`src/rtl/fetch_pkg.sv`:
```
// Shared types and defaults for the instruction fetch stage.
package fetch_pkg;

  localparam int FETCH_ADDR_W = 5;
  localparam int FETCH_DATA_W = 32;
  localparam logic [31:0] NOP = 32'h0000_0000;

  typedef struct packed {
    logic [FETCH_ADDR_W-1:0] pc;
    logic [FETCH_DATA_W-1:0] instr;
  } fetch_entry_t;

endpackage

```
`src/rtl/fetch_queue.sv`:
```
// Small synchronous FIFO of {pc, instr} fetch entries with push/pop/flush.
// Head outputs come straight from storage registers, so they are stable while the head waits.
module fetch_queue
  import fetch_pkg::*;
#(
  parameter int ADDR_W = FETCH_ADDR_W,
  parameter int DATA_W = FETCH_DATA_W,
  parameter int QDEPTH = 2,
  localparam int CNT_W = $clog2(QDEPTH + 1)
) (
  input  logic              clk,
  input  logic              rst_n,
  input  logic              push,
  input  logic              pop,
  input  logic              flush,
  input  logic [ADDR_W-1:0] wr_pc,
  input  logic [DATA_W-1:0] wr_instr,
  output logic [CNT_W-1:0]  count,
  output logic [ADDR_W-1:0] head_pc,
  output logic [DATA_W-1:0] head_instr
);

  localparam int PTR_W = (QDEPTH > 1) ? $clog2(QDEPTH) : 1;

  logic [ADDR_W-1:0] pc_mem    [QDEPTH];
  logic [DATA_W-1:0] instr_mem [QDEPTH];
  logic [PTR_W-1:0]  head_reg, head_next;
  logic [PTR_W-1:0]  tail_reg, tail_next;
  logic [CNT_W-1:0]  count_reg, count_next;

  function automatic logic [PTR_W-1:0] ptr_inc(input logic [PTR_W-1:0] p);
    return (p == PTR_W'(QDEPTH - 1)) ? '0 : p + 1'b1;
  endfunction

  always_comb begin
    head_next  = head_reg;
    tail_next  = tail_reg;
    count_next = count_reg;
    if (flush) begin
      head_next  = '0;
      tail_next  = '0;
      count_next = '0;
    end else begin
      if (push) tail_next = ptr_inc(tail_reg);
      if (pop)  head_next = ptr_inc(head_reg);
      case ({push, pop})
        2'b10:   count_next = count_reg + 1'b1;
        2'b01:   count_next = count_reg - 1'b1;
        default: count_next = count_reg;
      endcase
    end
  end

  always_ff @(posedge clk or negedge rst_n) begin
    if (!rst_n) begin
      head_reg  <= '0;
      tail_reg  <= '0;
      count_reg <= '0;
    end else begin
      head_reg  <= head_next;
      tail_reg  <= tail_next;
      count_reg <= count_next;
    end
  end

  // One storage slot per entry; only the tail slot is written on a push.
  for (genvar gi = 0; gi < QDEPTH; gi++) begin : g_entry
    always_ff @(posedge clk or negedge rst_n) begin
      if (!rst_n) begin
        pc_mem[gi]    <= '0;
        instr_mem[gi] <= DATA_W'(NOP);
      end else if (push && !flush && tail_reg == PTR_W'(gi)) begin
        pc_mem[gi]    <= wr_pc;
        instr_mem[gi] <= wr_instr;
      end
    end
  end

  assign count      = count_reg;
  assign head_pc    = pc_mem[head_reg];
  assign head_instr = instr_mem[head_reg];

endmodule

```
`src/rtl/instruction_fetch_unit.sv`:
```
// Fetch stage: owns the PC, queues {PC, Instruction} words and hands them to decode.
// Optional FETCH_PERF_EN adds saturating FetchCount/FlushCount outputs.
module instruction_fetch_unit
  import fetch_pkg::*;
#(
  parameter int ADDR_W   = FETCH_ADDR_W,
  parameter int DATA_W   = FETCH_DATA_W,
  parameter int QDEPTH   = 2,
  parameter int RESET_PC = 0
) (
  input  logic              Clk,
  input  logic              Rst_n,
  output logic [ADDR_W-1:0] Address,
  input  logic [DATA_W-1:0] Instruction,
  input  logic              Redirect,
  input  logic [ADDR_W-1:0] RedirectAddr,
  output logic              IfValid,
  input  logic              IfReady,
  output logic [DATA_W-1:0] IfInstr,
  output logic [ADDR_W-1:0] IfPC
`ifdef FETCH_PERF_EN
  ,
  output logic [15:0]       FetchCount,
  output logic [15:0]       FlushCount
`endif
);

  localparam int CNT_W = $clog2(QDEPTH + 1);

  logic [ADDR_W-1:0] pc_reg, pc_next;
  logic [CNT_W-1:0]  count;
  logic              push, pop;

  assign pop  = IfValid & IfReady;
  // A pop frees a slot this cycle, so a full queue can still accept a push.
  assign push = !Redirect && ((count < CNT_W'(QDEPTH)) || pop);

  always_comb begin
    pc_next = pc_reg;
    if (Redirect)  pc_next = RedirectAddr;
    else if (push) pc_next = pc_reg + 1'b1;
  end

  always_ff @(posedge Clk or negedge Rst_n) begin
    if (!Rst_n) pc_reg <= ADDR_W'(RESET_PC);
    else        pc_reg <= pc_next;
  end

  assign Address = pc_reg;
  assign IfValid = (count != '0);

  fetch_queue #(
    .ADDR_W (ADDR_W),
    .DATA_W (DATA_W),
    .QDEPTH (QDEPTH)
  ) u_queue (
    .clk        (Clk),
    .rst_n      (Rst_n),
    .push       (push),
    .pop        (pop),
    .flush      (Redirect),
    .wr_pc      (pc_reg),
    .wr_instr   (Instruction),
    .count      (count),
    .head_pc    (IfPC),
    .head_instr (IfInstr)
  );

`ifdef FETCH_PERF_EN
  logic [15:0] fetch_cnt_reg, flush_cnt_reg;

  always_ff @(posedge Clk or negedge Rst_n) begin
    if (!Rst_n) begin
      fetch_cnt_reg <= '0;
      flush_cnt_reg <= '0;
    end else begin
      if (push && fetch_cnt_reg != 16'hFFFF)     fetch_cnt_reg <= fetch_cnt_reg + 16'd1;
      if (Redirect && flush_cnt_reg != 16'hFFFF) flush_cnt_reg <= flush_cnt_reg + 16'd1;
    end
  end

  assign FetchCount = fetch_cnt_reg;
  assign FlushCount = flush_cnt_reg;
`endif

endmodule

```
`config.mk`:
```
export PLATFORM = ihp-sg13g2
export DESIGN_NAME = instruction_fetch_unit
export DESIGN_NICKNAME = d
export VERILOG_FILES = /design/src/rtl/fetch_pkg.sv /design/src/rtl/fetch_queue.sv /design/src/rtl/instruction_fetch_unit.sv
export SDC_FILE = /design/constraint.sdc
export NUM_CORES = 1
export LEC_CHECK = 0
export ABC_AREA = 1
export BUFFER_PORTS_ARGS = -buffer_cell sg13g2_buf_4
export CAP_MARGIN = 20
export CORE_MARGIN = 22
export CORE_UTILIZATION = 49
export CTS_CLUSTER_DIAMETER = 50
export DETAILED_ROUTE_END_ITERATION = 12
export PLACE_DENSITY = 0.73
export SETUP_SLACK_MARGIN = 0.5
export SLEW_MARGIN = 20
export SYNTH_ARGS = -nofsm -noshare
export SYNTH_HDL_FRONTEND = slang
export SYNTH_SLANG_ARGS = --single-unit
```
`constraint.sdc`:
```
create_clock -name Clk -period 0.8 [get_ports Clk]
set_input_delay 0.12 -clock Clk [delete_from_list [all_inputs] [get_ports Clk]]
set_output_delay 0.12 -clock Clk [all_outputs]
set_load 0.02 [all_outputs]
```
# --- After elaboration in Yosys (flattened, before gate mapping) ---
# Cells that the tools add are included.
word_totals:
  reg_bits: 83
  in_bits: 41
  wordCells: 46
op_classes:
  add_sub_neg: 5
  order_cmp: 2
  eq_ne: 2
  n_mux: 16
  bitwise_logic: 3
  n_reduce_logical: 10
ops:
  columns: ["operator", "count"]
  rows:
  - ["$mux W32", 3]
  - ["$mux W5", 5]
  - ["$mux W1", 6]
  - ["$reduce_bool A2 Y1", 3]
  - ["$add A5 B1 Y5 const B", 1]
  - ["$logic_and A1 B1 Y1", 4]
  - ["$pmux W2 S2", 1]
  - ["$reduce_bool A3 Y1", 1]
  - ["$add A1 B1 Y1 const B", 2]
  - ["$add A2 B1 Y2 const B", 1]
  - ["$eq A2 B1 Y1 const B", 1]
  - ["$eq A2 B2 Y1 const B", 1]
  - ["$ge A2 B2 Y1 const B", 1]
  - ["$lt A2 B2 Y1 const B", 1]
  - ["$mux W2", 1]
  - ["$not A1 Y2", 1]
  - ["$sub A2 B1 Y2 const B", 1]
  - ["$and A1 B1 Y1", 1]
  - ["$logic_not A1 Y1", 1]
  - ["$logic_or A1 B1 Y1", 1]
  - ["$not A1 Y1", 1]

# --- Longest topological paths before layout ---
# Gate-level depths: netlist of run 1.
depth:
  depth_word: 7
  depth_mapped: 8

# --- Modules after synthesis ---
# Synthesis of run 1 repeated with hierarchy kept, for this count alone.
hier_totals:
  hier_cells: 382
  hier_area_um2: 6894.6
modules_own_cells:
  columns: ["mod", "instances", "cells_each", "area_each_um2", "seq_area_each_um2"]
  rows:
  - ["fetch_queue", 1, 344, 6346.8, 3821.1]
  - ["instruction_fetch_unit", 1, 38, 547.8, 244.9]

# --- Least setup slack after synthesis of run 1 ---
# No wires, ideal clock.
synth_path:
  path_kind: "register to output"
  start: "register u_queue.head_reg"
  end: "output port IfInstr[10]"
  arrival_time_ns: 0.702
  t_required_ns: 0.680
  path_slack_ns: -0.022
  stages_incl_launch_ff: 4
  cell_sequence: "dfrbpq_1 buf_2 buf_2 mux2_1"
synth_between:
  elab_chain_cells: 4
synth_lines:
  columns: ["element", "line", "text"]
  rows:
  - ["start: declaration", "fetch_queue.sv:27", "logic [PTR_W-1:0] head_reg, head_next;"]
  - ["start signal: assignment", "fetch_queue.sv:60", "head_reg <= head_next;"]
  - ["$not A1 Y2 (not written as such)", "fetch_queue.sv:81", "assign head_instr = instr_mem[head_reg];"]
  - ["$mux W32 (not written as such) (3 in series)", "fetch_queue.sv:81", null]
  - ["end: declaration", "instruction_fetch_unit.sv:19", "output logic [DATA_W-1:0] IfInstr,"]
# No other way between the ends. The select of a mux whose other input is x is not followed.

# --- Final worst setup path of run 1 ---
layout_path:
  start: "register u_queue.head_reg"
  end: "output port IfPC[2]"
layout_between:
  elab_chain_cells: 4
layout_lines:
  columns: ["element", "line", "text"]
  rows:
  - ["$not A1 Y2 (not written as such)", "fetch_queue.sv:80", "assign head_pc = pc_mem[head_reg];"]
  - ["$mux W5 (not written as such) (3 in series)", "fetch_queue.sv:80", null]
  - ["end: declaration", "instruction_fetch_unit.sv:20", "output logic [ADDR_W-1:0] IfPC"]
# No other way between the ends. The select of a mux whose other input is x is not followed.

==> impl_summary.log, run 1 <==
[metrics] post-layout minimum cycle time: 1.136 ns
[metrics] kind of end point of the critical path: output port
[metrics] crit-path leading delay family: buffers and inverters
[metrics] number of input and output port buffers inserted: between 80 and 90
[metrics] via count of the first global-routing pass: ~3300
[metrics] count of endpoints failing setup in the final report: 117
[metrics] buffer cell driving the clock tree root: sg13g2_buf_4
[metrics] min-delay worst type: input pin to flop
[metrics] worst-case hold slack: -0.04720 ns
[metrics] Syn Std Cell Area: between 0.006 and 0.007 mm^2
[metrics] # DRC: 0
[metrics] post-synthesis sequential area ratio: approximately three fifths
[metrics] Placer Congestion: ~0.52
[metrics] Cell Pwr Density: 1208 mW/mm^2
[metrics] level count of the clock H-tree: 4
[metrics] Buf/Inv on CP: 3
[metrics] CTS clk-pin slew, worst paths: roughly 0.040 ns
[metrics] count of final hold-check violations: 64
[metrics] static leakage: 335.1 nW
[metrics] count of TritonRoute iterations in the first routing pass: 4
[metrics] critical path launch point type: flop
[metrics] Die Ht: approximately 160 um
[metrics] cell-by-cell trace of the critical path: buf_8, buf_1, mux2_2, buf_4
[metrics] number of clock sinks seen by CTS: 83
[metrics] post-route worst setup slack: -0.3358 ns
[metrics] Crit path largest cell delay: about 0.22 ns
[metrics] Final Max Slew Viols: 0
[metrics] Worst Skew: between 0.003 and 0.004 ns
[metrics] clock tree from TritonCTS: built
[metrics] antenna-violating nets left: 0
[metrics] Tightest Pin Transition: between 0.15 and 0.2 ns
[metrics] outcome: complete, but fails checks
[metrics] post-synthesis cell count: 377
[metrics] unrepaired setup endpoints after global routing: true
[metrics] Synth Net Count: 418
[metrics] Detail Placement HPWL: slightly above 10 mm
[metrics] DR vias/cell: approximately 5.7
[metrics] fillers: 524
[metrics] combined area of the multi-input logic cells: approximately 0.0025 mm^2
[metrics] Std-Cell Rows: 31
[metrics] worst-path fanout max: 6
[metrics] post-DR wirelength/cell: around 27 um
[metrics] Net count, final: between 500 and 600
[metrics] Taps Inserted: 0
[metrics] pins over their fanout limit: 1
[metrics] first-pass GRT wire length: between 20 and 25 mm
[metrics] violated checks: negative hold slack, max-fanout violations, negative setup slack
[metrics] worst max-slew margin expressed relative to the limit: between 90% and 100%
[metrics] warnings from Yosys: 1
[metrics] flip-flop count of the largest register after layout: 64
[metrics] data required time of the worst path: 0.68 ns
[metrics] Inserted Clock Buffers: 17
[metrics] slowest stage cell on the critical path: sg13g2_dfrbpq_2
[metrics] Worst Path Arrival: a little over 1 ns
[metrics] flop and latch count out of synthesis: 83
[metrics] share of post-route cells with drive strength above 1: between 40% and 50%
[metrics] violation count after the first detailed-routing iteration: 140
[metrics] flip-flop and latch area: 0.004077 mm^2
[metrics] core box area: roughly 0.014 mm^2
[metrics] effective utilization at floorplan: between 40% and 50%
[metrics] initial antenna violation count: 0
[metrics] maximum operating frequency: between 0.8 and 0.9 GHz
[metrics] diode count: 0
[metrics] mean cell area of the mapped netlist: 18.11 um^2
[metrics] x dimension of the die: 162.0 um
[metrics] maximum resistive drop on vdd: 35770 uV
[metrics] CP Class: flop to output port
[metrics] routed vias: around 3200
[metrics] global route overflow: 0
[metrics] share of the cycle needed by the critical path after routing: 142.0%
[metrics] core utilization of the finished layout: between 70% and 80%
[metrics] pin count of the biggest net entering global routing: 17
[metrics] number of top-level pins: 84
[metrics] clock insertion delay at the later pin of the skew report: around 0.34 ns
[metrics] distinct cell type count of the synthesized netlist: 21
[metrics] routed wire length: 14.83 mm
[metrics] number of maximum-capacitance violations: 0
[metrics] Most flops, register: u_queue.instr_mem
[metrics] maximum buffer depth of the clock tree: 2
[metrics] Setup WS pre-CTS: -0.08133 ns
[metrics] GRT Util Overall: between 7 and 8%
[metrics] floorplan die area: 0.02626 mm^2
[metrics] signed area change from the synthesized netlist to the final layout: 51.63%
[metrics by stage]
step | hold WS, ns | instance area [um^2] | instances | setup TNS [ns] | total power, mW
after global placement | 0.2758 | 8693 | 498 | -0.4557 | 9.180
after global routing | -0.06739 | 10350 | 557 | -26.71 | 12.97
after CTS | -0.06533 | 10110 | 550 | -19.69 | 12.38
final | -0.04720 | 10350 | 557 | -19.67 | 12.51
after floorplan | 0.2170 | 7085 | 377 | 0 | 8.171
after detailed placement | 0.2814 | 8693 | 498 | -2.641 | 9.253
[final timing paths]
check                                      startpoint                    end  slack, ns  cells past startpoint
worst max-delay path                 u_queue.head_reg                IfPC[2]      -0.34                      4
worst max register to register       u_queue.count[1]  u_queue.instr_mem[33]      -0.15                      7
max in group asynchronous                       Rst_n  u_queue.instr_mem[56]       0.51                      3
worst min register to register  u_queue.instr_mem[52]  u_queue.instr_mem[52]       0.29                      2
min in group asynchronous                       Rst_n  u_queue.instr_mem[17]       0.09                      2
worst min-delay path                         Redirect       u_queue.count[0]      -0.05                      2
[report_power, final]
| group | internal (mW) | switching, mW |
|---|---|---|
| sequential | 6.62 | 0.315 |
| clock | 1.59 | 1.13 |
| combinational | 1.68 | 1.18 |
| total | 9.88 | 2.62 |
[synthesized netlist by cell type, drive strengths merged]
| cell type | count | area share [%] |
|---|---|---|
| nand2 | 92 | 9.8 |
| dfrbpq | 83 | 60 |
| o21ai | 77 | 10 |
| inv | 43 | 3.5 |
| mux2 | 37 | 9.8 |
| buf | 21 | 3.9 |
| nor2 | 9 | 1.1 |
| a21oi | 3 | 0.40 |
| nor3 | 3 | 0.40 |
| a22oi | 2 | 0.32 |
| nand2b | 2 | 0.27 |
| nand3 | 2 | 0.27 |
| and2 | 1 | 0.13 |
| nor2b | 1 | 0.13 |
| xnor2 | 1 | 0.21 |
[cell usage in the layout (no fill, tap or decap), drive strengths merged]
cell / synthesis / layout
a21oi: 3 / 3
a22oi: 2 / 2
and2: 1 / 1
buf: 21 / 188
dfrbpq: 83 / 83
inv: 43 / 56
mux2: 37 / 37
nand2: 92 / 92
nand2b: 2 / 2
nand3: 2 / 2
nor2: 9 / 9
nor2b: 1 / 1
nor3: 3 / 3
o21ai: 77 / 77
xnor2: 1 / 1
[final cells by class]
type	count	share of cell area (%)
clock inverter	13	0.6835
multi-input combinational	230	23.73
inverter	43	2.296
sequential	83	39.38
timing repair buffer	169	29.99
clock buffer	19	3.926
[layer usage]
metal / share of wire (%) / routed length (um) / track usage [%] / up-vias
Metal4: 2.1 / 309 / 0 / 3
Metal3: 41 / 6074 / 11.60 / 60
Metal2: 57 / 8446 / 20.09 / 1457
Metal5: 0.0067 / 1 / 0 / -
Metal1: - / - / - / 1642
[logic make-up (layout without fill, tap and decap cells)]
family / count (synthesis) / in the layout / share of synthesized area (%)
DFF: 83 / 83 / 59.55
buffers and inverters: 64 / 244 / 7.361
AOI/OAI and AO/OA: 82 / 82 / 10.95
xor gates and xnor gates: 1 / 1 / 0.2126
and+or+nand+nor: 110 / 110 / 12.09
muxes: 37 / 37 / 9.833
[timing repair]
action | in CTS | in global routing
gates cloned | 0 | 0
endpoints found under the hold margin | 69 | 69
endpoints found under the setup margin | 132 | 126
gates resized for setup | 74 | 31
pin swaps | 13 | 10
setup buffers | 20 | 7
No activity file was read; power rests on OpenSTA's default activity.
==> inputs of run 2 (changes only) <==
ABC_AREA = unset   (was 1)
CTS_BUF_LIST = sg13g2_buf_16   (was unset)
SKIP_CTS_REPAIR_TIMING = 1   (was unset)
==> impl_summary.log, run 2 <==
[metrics] outcome: complete, but fails checks
[metrics] violated checks: max-fanout violations, negative setup slack
[metrics] GRT Util Overall: around 6.6%
[metrics] Synth Net Count: 300
[metrics] post-route cell area: about 0.010 mm^2
[metrics] DR vias/cell: between 5 and 6
[metrics] flip-flop count of the largest register after layout: 64
[metrics] routed wire length: ~13 mm
[metrics] antenna-violating nets left: 0
[metrics] count of TritonRoute iterations in the first routing pass: 4
[metrics] post-synthesis sequential area ratio: roughly three fifths
[metrics] CP Class: flop to output port
[metrics] Metal3 wire len: about 5.6 mm
[metrics] Final Max Slew Viols: 0
[metrics] share of post-route cells with drive strength above 1: 46.08%
[metrics] dominant synthesized flop cell: sg13g2_dfrbpq_1
[metrics] min-delay worst type: input pin to flop
[metrics] buffer cell driving the clock tree root: sg13g2_buf_16
[metrics] number of top-level pins: between 80 and 90
[metrics] cell with the most instances after synthesis: sg13g2_mux2_1
[metrics] Taps Inserted: 0
[metrics] number of maximum-capacitance violations: 0
[metrics] placed cell areas: just under 0.009 mm^2
[metrics] most common library cell in the layout ignoring fill and taps: sg13g2_dfrbpq_1
[metrics] via count of the first global-routing pass: between 2000 and 3000
[metrics] number of input and output port buffers inserted: 83
[metrics] effective utilization at floorplan: about half
[metrics] pin count of the biggest net entering global routing: 17
[metrics] core box area: around 0.013 mm^2
[metrics] kind of end point of the critical path: output port
[metrics] WL Metal2: 7.511 mm
[metrics] worst reg2reg setup slack: -0.20 ns
[metrics] Setup WS pre-CTS: -0.1610 ns
[metrics] Post-synth top cells: 111 x sg13g2_mux2_1, 83 x sg13g2_dfrbpq_1, 8 x sg13g2_buf_8, 7 x sg13g2_nand2_1, 7 x sg13g2_o21ai_1
[metrics] diode count: 0
[metrics] Cell Pwr Density: 1446 mW/mm^2
[metrics] warnings from Yosys: 1
[metrics] Detail Placement HPWL: around 9.6 mm
[metrics] most used cells in the layout excluding fill and tap cells: 75 x sg13g2_dfrbpq_1, 74 x sg13g2_mux2_1, 73 x sg13g2_buf_4, 37 x sg13g2_mux2_2, 34 x sg13g2_buf_8
[metrics] Die Ht: roughly 160 um
[metrics] flop and latch count out of synthesis: 83
[metrics] maximum buffer depth of the clock tree: 2
[metrics] post-layout power: around 15 mW
[metrics] worst-path fanout max: 6
[metrics] first-pass GRT wire length: between 15 and 20 mm
[metrics] count of final hold-check violations: 0
[metrics] post-DR wirelength/cell: around 30 um
[metrics] Worst Path Arrival: roughly 0.9 ns
[metrics] core utilization of the finished layout: 77.21%
[metrics] x dimension of the die: 161.9 um
[metrics] post-synthesis cell count: roughly 260
[metrics] post-route worst setup slack: -0.2141 ns
[metrics] share of the cycle needed by the critical path after routing: 126.8%
[metrics] signed area change from the synthesized netlist to the final layout: 51.29%
[metrics] unrepaired setup endpoints after global routing: true
[metrics] Worst Skew: just over 0.006 ns
[metrics] floorplan die area: 0.02620 mm^2
[metrics] Std-Cell Rows: 30
[metrics] count of endpoints failing setup in the final report: 119
[metrics] initial antenna violation count: 0
[metrics] static leakage: roughly 330 nW
[metrics] data required time of the worst path: around 0.7 ns
[metrics] global route overflow: 0
[metrics] Net count, final: ~460
[metrics] wire length on Metal4: about 66 um
[metrics] routed vias: 2449
[metrics] largest area contributor in the synthesized netlist: sg13g2_dfrbpq_1
[metrics] Crit Reg-Reg Endpoint: u_queue.instr_mem[3]
[metrics] post-layout minimum cycle time: between 1 and 1.5 ns
[metrics] clock tree from TritonCTS: built
[metrics] mean cell area of the mapped netlist: 26.28 um^2
[metrics] Placer Congestion: between 0.5 and 0.6
[metrics] Worst R2R Path Depth: 5
[metrics] Yosys top cell area share: around three fifths
[metrics] worst max-slew margin expressed relative to the limit: between 90% and 100%
[metrics] Most flops, register: u_queue.instr_mem
[metrics] maximum resistive drop on vdd: approximately 13000 uV
[metrics] clock insertion delay at the later pin of the skew report: between 0.2 and 0.25 ns
[metrics] ranking of synthesized cells by area: sg13g2_dfrbpq_1 60%, sg13g2_mux2_1 30%, sg13g2_buf_8 2.8%
[metrics] Syn Std Cell Area: 0.006806 mm^2
[metrics] Setup crit start: u_queue.head_reg
[metrics] number of clock sinks seen by CTS: between 80 and 90
[metrics] Tightest Pin Transition: 0.1936 ns
[metrics] Inserted Clock Buffers: 17
[metrics] pins over their fanout limit: 1
[metrics] distinct cell type count of the synthesized netlist: 22
[metrics] violation count after the first detailed-routing iteration: 97
[metrics] critical path launch point type: flop
[metrics] Critical path destination: IfInstr[4]
[metrics] critical register-to-register path startpoint: u_queue.count[1]
[metrics] CTS clk-pin slew, worst paths: ~0.02 ns
[metrics] maximum operating frequency: just under 1 GHz
[metrics] # DRC: 0
[metrics] level count of the clock H-tree: 4
[metrics] worst-case hold slack: 0.07514 ns
run 2: cell count changes after synthesis, sizes merged, moves of 4 or more:
cell / previous run / this run
o21ai: 77 / 7
buf: 21 / 15
nor2: 9 / 5
nor2b: 1 / 6
inv: 43 / 5
mux2: 37 / 111
nand2: 92 / 7
or4: 0 / 4
run 2: cell families after synthesis:
family	after synthesis	synth area share (%)
multiplexers	111	29.59
flip-flops	83	59.74
AND/OR/NAND/NOR	34	4.905
buffers and inverters	20	4.052
AO/OA/AOI/OAI	8	1.066
XOR/XNOR	3	0.6398
run 2: worst min-delay path by stage:
stage	slack (ns)	start	end	cells after the start
2_1_floorplan	0.22	Rst_n	u_queue.instr_mem[0]	0
3_3_place_gp	0.29	RedirectAddr[0]	Address[0]	3
3_5_place_dp	0.30	RedirectAddr[0]	Address[0]	3
4_1_cts	0.05	RedirectAddr[0]	Address[0]	3
5_1_grt	0.06	RedirectAddr[0]	Address[0]	3
6_report	0.08	RedirectAddr[0]	Address[0]	3
run 2: layout make-up:
class | instances | area, um^2
clock buffer | 17 | 771.1
sequential | 83 | 4081
fill | 441 | 3039
timing repair buffer | 158 | 2781
clock inverter | 15 | 81.65
multi-input combinational | 156 | 2555
inverter | 5 | 27.22
run 2: critical path: stages (launching register included):
cell and delay, ns:
sg13g2_dfrbpq_2 0.21, sg13g2_buf_8 0.11, sg13g2_buf_1 0.09, sg13g2_mux2_2 0.18
sg13g2_buf_4 0.09
run 2: metrics by stage:
stage          TNS, ns  cells
6_report        -17.28    434
4_1_cts         -16.87    410
3_3_place_gp    -4.693    378
3_5_place_dp    -6.696    378
2_1_floorplan   -2.226    259
5_1_grt         -22.55    434
run 2: where the power goes:
| group | switching [mW] | internal [mW] |
|---|---|---|
| clock | 1.35 | 3.12 |
| sequential | 0.372 | 6.84 |
| combinational | 1.11 | 2.10 |
| total | 2.83 | 12.1 |
run 2: metal layers:
metal   GRT usage [%]  up-vias  share of wire, %
Metal3          10.79       17                43
Metal4              0        0              0.50
Metal1              -     1334                 -
Metal5              0        -                 0
Metal2          16.24     1098                57
==> inputs of run 3 (changes only) <==
CORE_MARGIN = 20   (was 22)
CORE_UTILIZATION = 30   (was 49)
PLACE_DENSITY = 0.47   (was 0.73)
==> impl_summary.log, run 3 (synthesized netlist as in run 2, its figures left out) <==
[metrics] pins over their fanout limit: 1
[metrics] data required time of the worst path: between 0.6 and 0.7 ns
[metrics] worst max-slew margin expressed relative to the limit: between 90 and 100%
[metrics] violation count after the first detailed-routing iteration: 77
[metrics] via count of the first global-routing pass: about 2800
[metrics] most used cells in the layout excluding fill and tap cells: 75 x sg13g2_dfrbpq_1, 74 x sg13g2_mux2_1, 74 x sg13g2_buf_4, 40 x sg13g2_buf_8, 37 x sg13g2_mux2_2
[metrics] global route overflow: 0
[metrics] worst-case hold slack: ~0.072 ns
[metrics] post-route worst setup slack: -0.2049 ns
[metrics] maximum buffer depth of the clock tree: 2
[metrics] hold depth: 3
[metrics] Final Max Slew Viols: 0
[metrics] Worst Skew: 0.002972 ns
[metrics] number of clock sinks seen by CTS: 83
[metrics] Net Switching: 2.806 mW
[metrics] Most flops, register: u_queue.instr_mem
[metrics] count of final hold-check violations: 0
[metrics] Die Ht: between 150 and 200 um
[metrics] clock insertion delay at the later pin of the skew report: 0.21 ns
[metrics] antenna-violating nets left: 0
[metrics] diode count: 0
[metrics] clock tree from TritonCTS: built
[metrics] pin count of the biggest net entering global routing: 17
[metrics] maximum resistive drop on vdd: slightly above 20000 uV
[metrics] worst reg2reg setup slack: -0.19 ns
[metrics] outcome: complete, but fails checks
[metrics] GRT Util Overall: 4.894%
[metrics] CP Class: flop to output port
[metrics] critical path launch point type: flop
[metrics] buffer cell driving the clock tree root: sg13g2_buf_16
[metrics] Post-Place Cells: around 390
[metrics] unrepaired setup endpoints after global routing: true
[metrics] Worst Path Arrival: between 0.8 and 0.9 ns
[metrics] effective utilization at floorplan: 30.73%
[metrics] Detail Placement HPWL: 9.979 mm
[metrics] relative contribution of the clock network to total power: between 30% and 40%
[metrics] static leakage: 854.6 nW
[metrics] level count of the clock H-tree: 4
[metrics] first-pass GRT wire length: 19.64 mm
[metrics] flip-flop count of the largest register after layout: 64
[metrics] routed vias: ~2500
[metrics] proportion of power drawn by combinational gates: 21.6%
[metrics] Net count, final: 475
[metrics] post-DR wirelength/cell: 29.39 um
[metrics] Worst R2R Path Depth: 6
[metrics] CTS clk-pin slew, worst paths: 0.02 ns
[metrics] signed area change from the synthesized netlist to the final layout: 52.44%
[metrics] post-route cell area: roughly 0.010 mm^2
[metrics] filler-free cell count of the finished design: roughly 450
[metrics] initial antenna violation count: 0
[metrics] x dimension of the die: ~190 um
[metrics] internal power component: about 12 mW
[metrics] maximum operating frequency: 0.9952 GHz
[metrics] Inserted Clock Buffers: 17
[metrics] worst-path fanout max: 7
[metrics] count of TritonRoute iterations in the first routing pass: 4
[metrics] number of maximum-capacitance violations: 0
[metrics] kind of end point of the critical path: output port
[metrics] share of post-route cells with drive strength above 1: between 40% and 50%
[metrics] # DRC: 0
[metrics] share of the cycle needed by the critical path after routing: 125.6%
[metrics] DR vias/cell: around 5.6
[metrics] post-layout minimum cycle time: around 1 ns
[metrics] Std-Cell Rows: 39
[metrics] floorplan die area: 0.03634 mm^2
[metrics] Tightest Pin Transition: 0.1740 ns
[metrics] number of input and output port buffers inserted: between 80 and 90
[metrics] most common library cell in the layout ignoring fill and taps: sg13g2_dfrbpq_1
[metrics] Cell Pwr Density: 1434 mW/mm^2
[metrics] routed wire length: around 13 mm
[metrics] Taps Inserted: 0
[metrics] fraction of power spent switching nets: about a fifth
[metrics] Placer Congestion: 0.5113
[metrics] placed cell areas: about 0.0086 mm^2
[metrics] min-delay worst type: input pin to flop
[metrics] core box area: roughly 0.022 mm^2
[metrics] register share of total power: between 40% and 50%
[metrics] number of top-level pins: 84
[metrics] violated checks: max-fanout violations, negative setup slack
[metrics] count of endpoints failing setup in the final report: around 120
[run 3: cell types whose count changed in the layout (fill, tap and decap cells not counted), sizes merged]
cell | before | now
buf | 175 | 188
[run 3: area by class of cell]
cell class / count / area [um^2]
inverters: 5 / 27.22
clock inverters: 15 / 81.65
fillers: 1214 / 11770
multi-input cells: 156 / 2540
repair buffers: 171 / 2874
flip-flops and latches: 83 / 4081
clock buffers: 17 / 771.1
[run 3: per-stage QoR]
step / power [mW] / setup TNS (ns) / utilization [%] / setup slack, ns
6_report: 14.87 / -17.60 / 46.84 / -0.2049
5_1_grt: 15.46 / -23.69 / 46.84 / -0.2775
4_1_cts: 14.63 / -17.24 / 42.62 / -0.2439
3_5_place_dp: 10.03 / -9.106 / 38.77 / -0.1774
3_3_place_gp: 10.02 / -6.315 / 38.77 / -0.1090
2_1_floorplan: 8.822 / -2.226 / - / -0.04226
[run 3: worst paths after layout]
check | endpoint | start
max in group asynchronous | u_queue.instr_mem[46] | Rst_n
worst min-delay path | Address[0] | RedirectAddr[0]
min in group asynchronous | u_queue.pc_mem[5] | Rst_n
worst min register to register | u_queue.pc_mem[6] | u_queue.pc_mem[6]
worst max-delay path | IfInstr[24] | u_queue.head_reg
worst max register to register | u_queue.instr_mem[59] | u_queue.count[1]
[run 3: critical path, cell delays in order, from the launching register on]
cell             delay (ns)
sg13g2_dfrbpq_2        0.21
sg13g2_buf_8           0.10
sg13g2_buf_8           0.09
sg13g2_mux2_2          0.18
sg13g2_buf_4           0.09
[run 3: power groups by stage]
stage	clock network, mW	registers (mW)	logic, mW
global placement	0	7.20	2.82
CTS	4.61	7.17	2.84
detailed placement	0	7.21	2.82
floorplan	0	7.12	1.70
finish	4.50	7.16	3.21
global route	4.79	7.25	3.43
[run 3: per-layer routing]
metal   GRT usage (%)  routed length (um)  up-vias
Metal4              0                  66        0
Metal1              -                   -     1363
Metal5              0                   0        -
Metal3          8.214                5898       13
Metal2          11.75                7171     1107
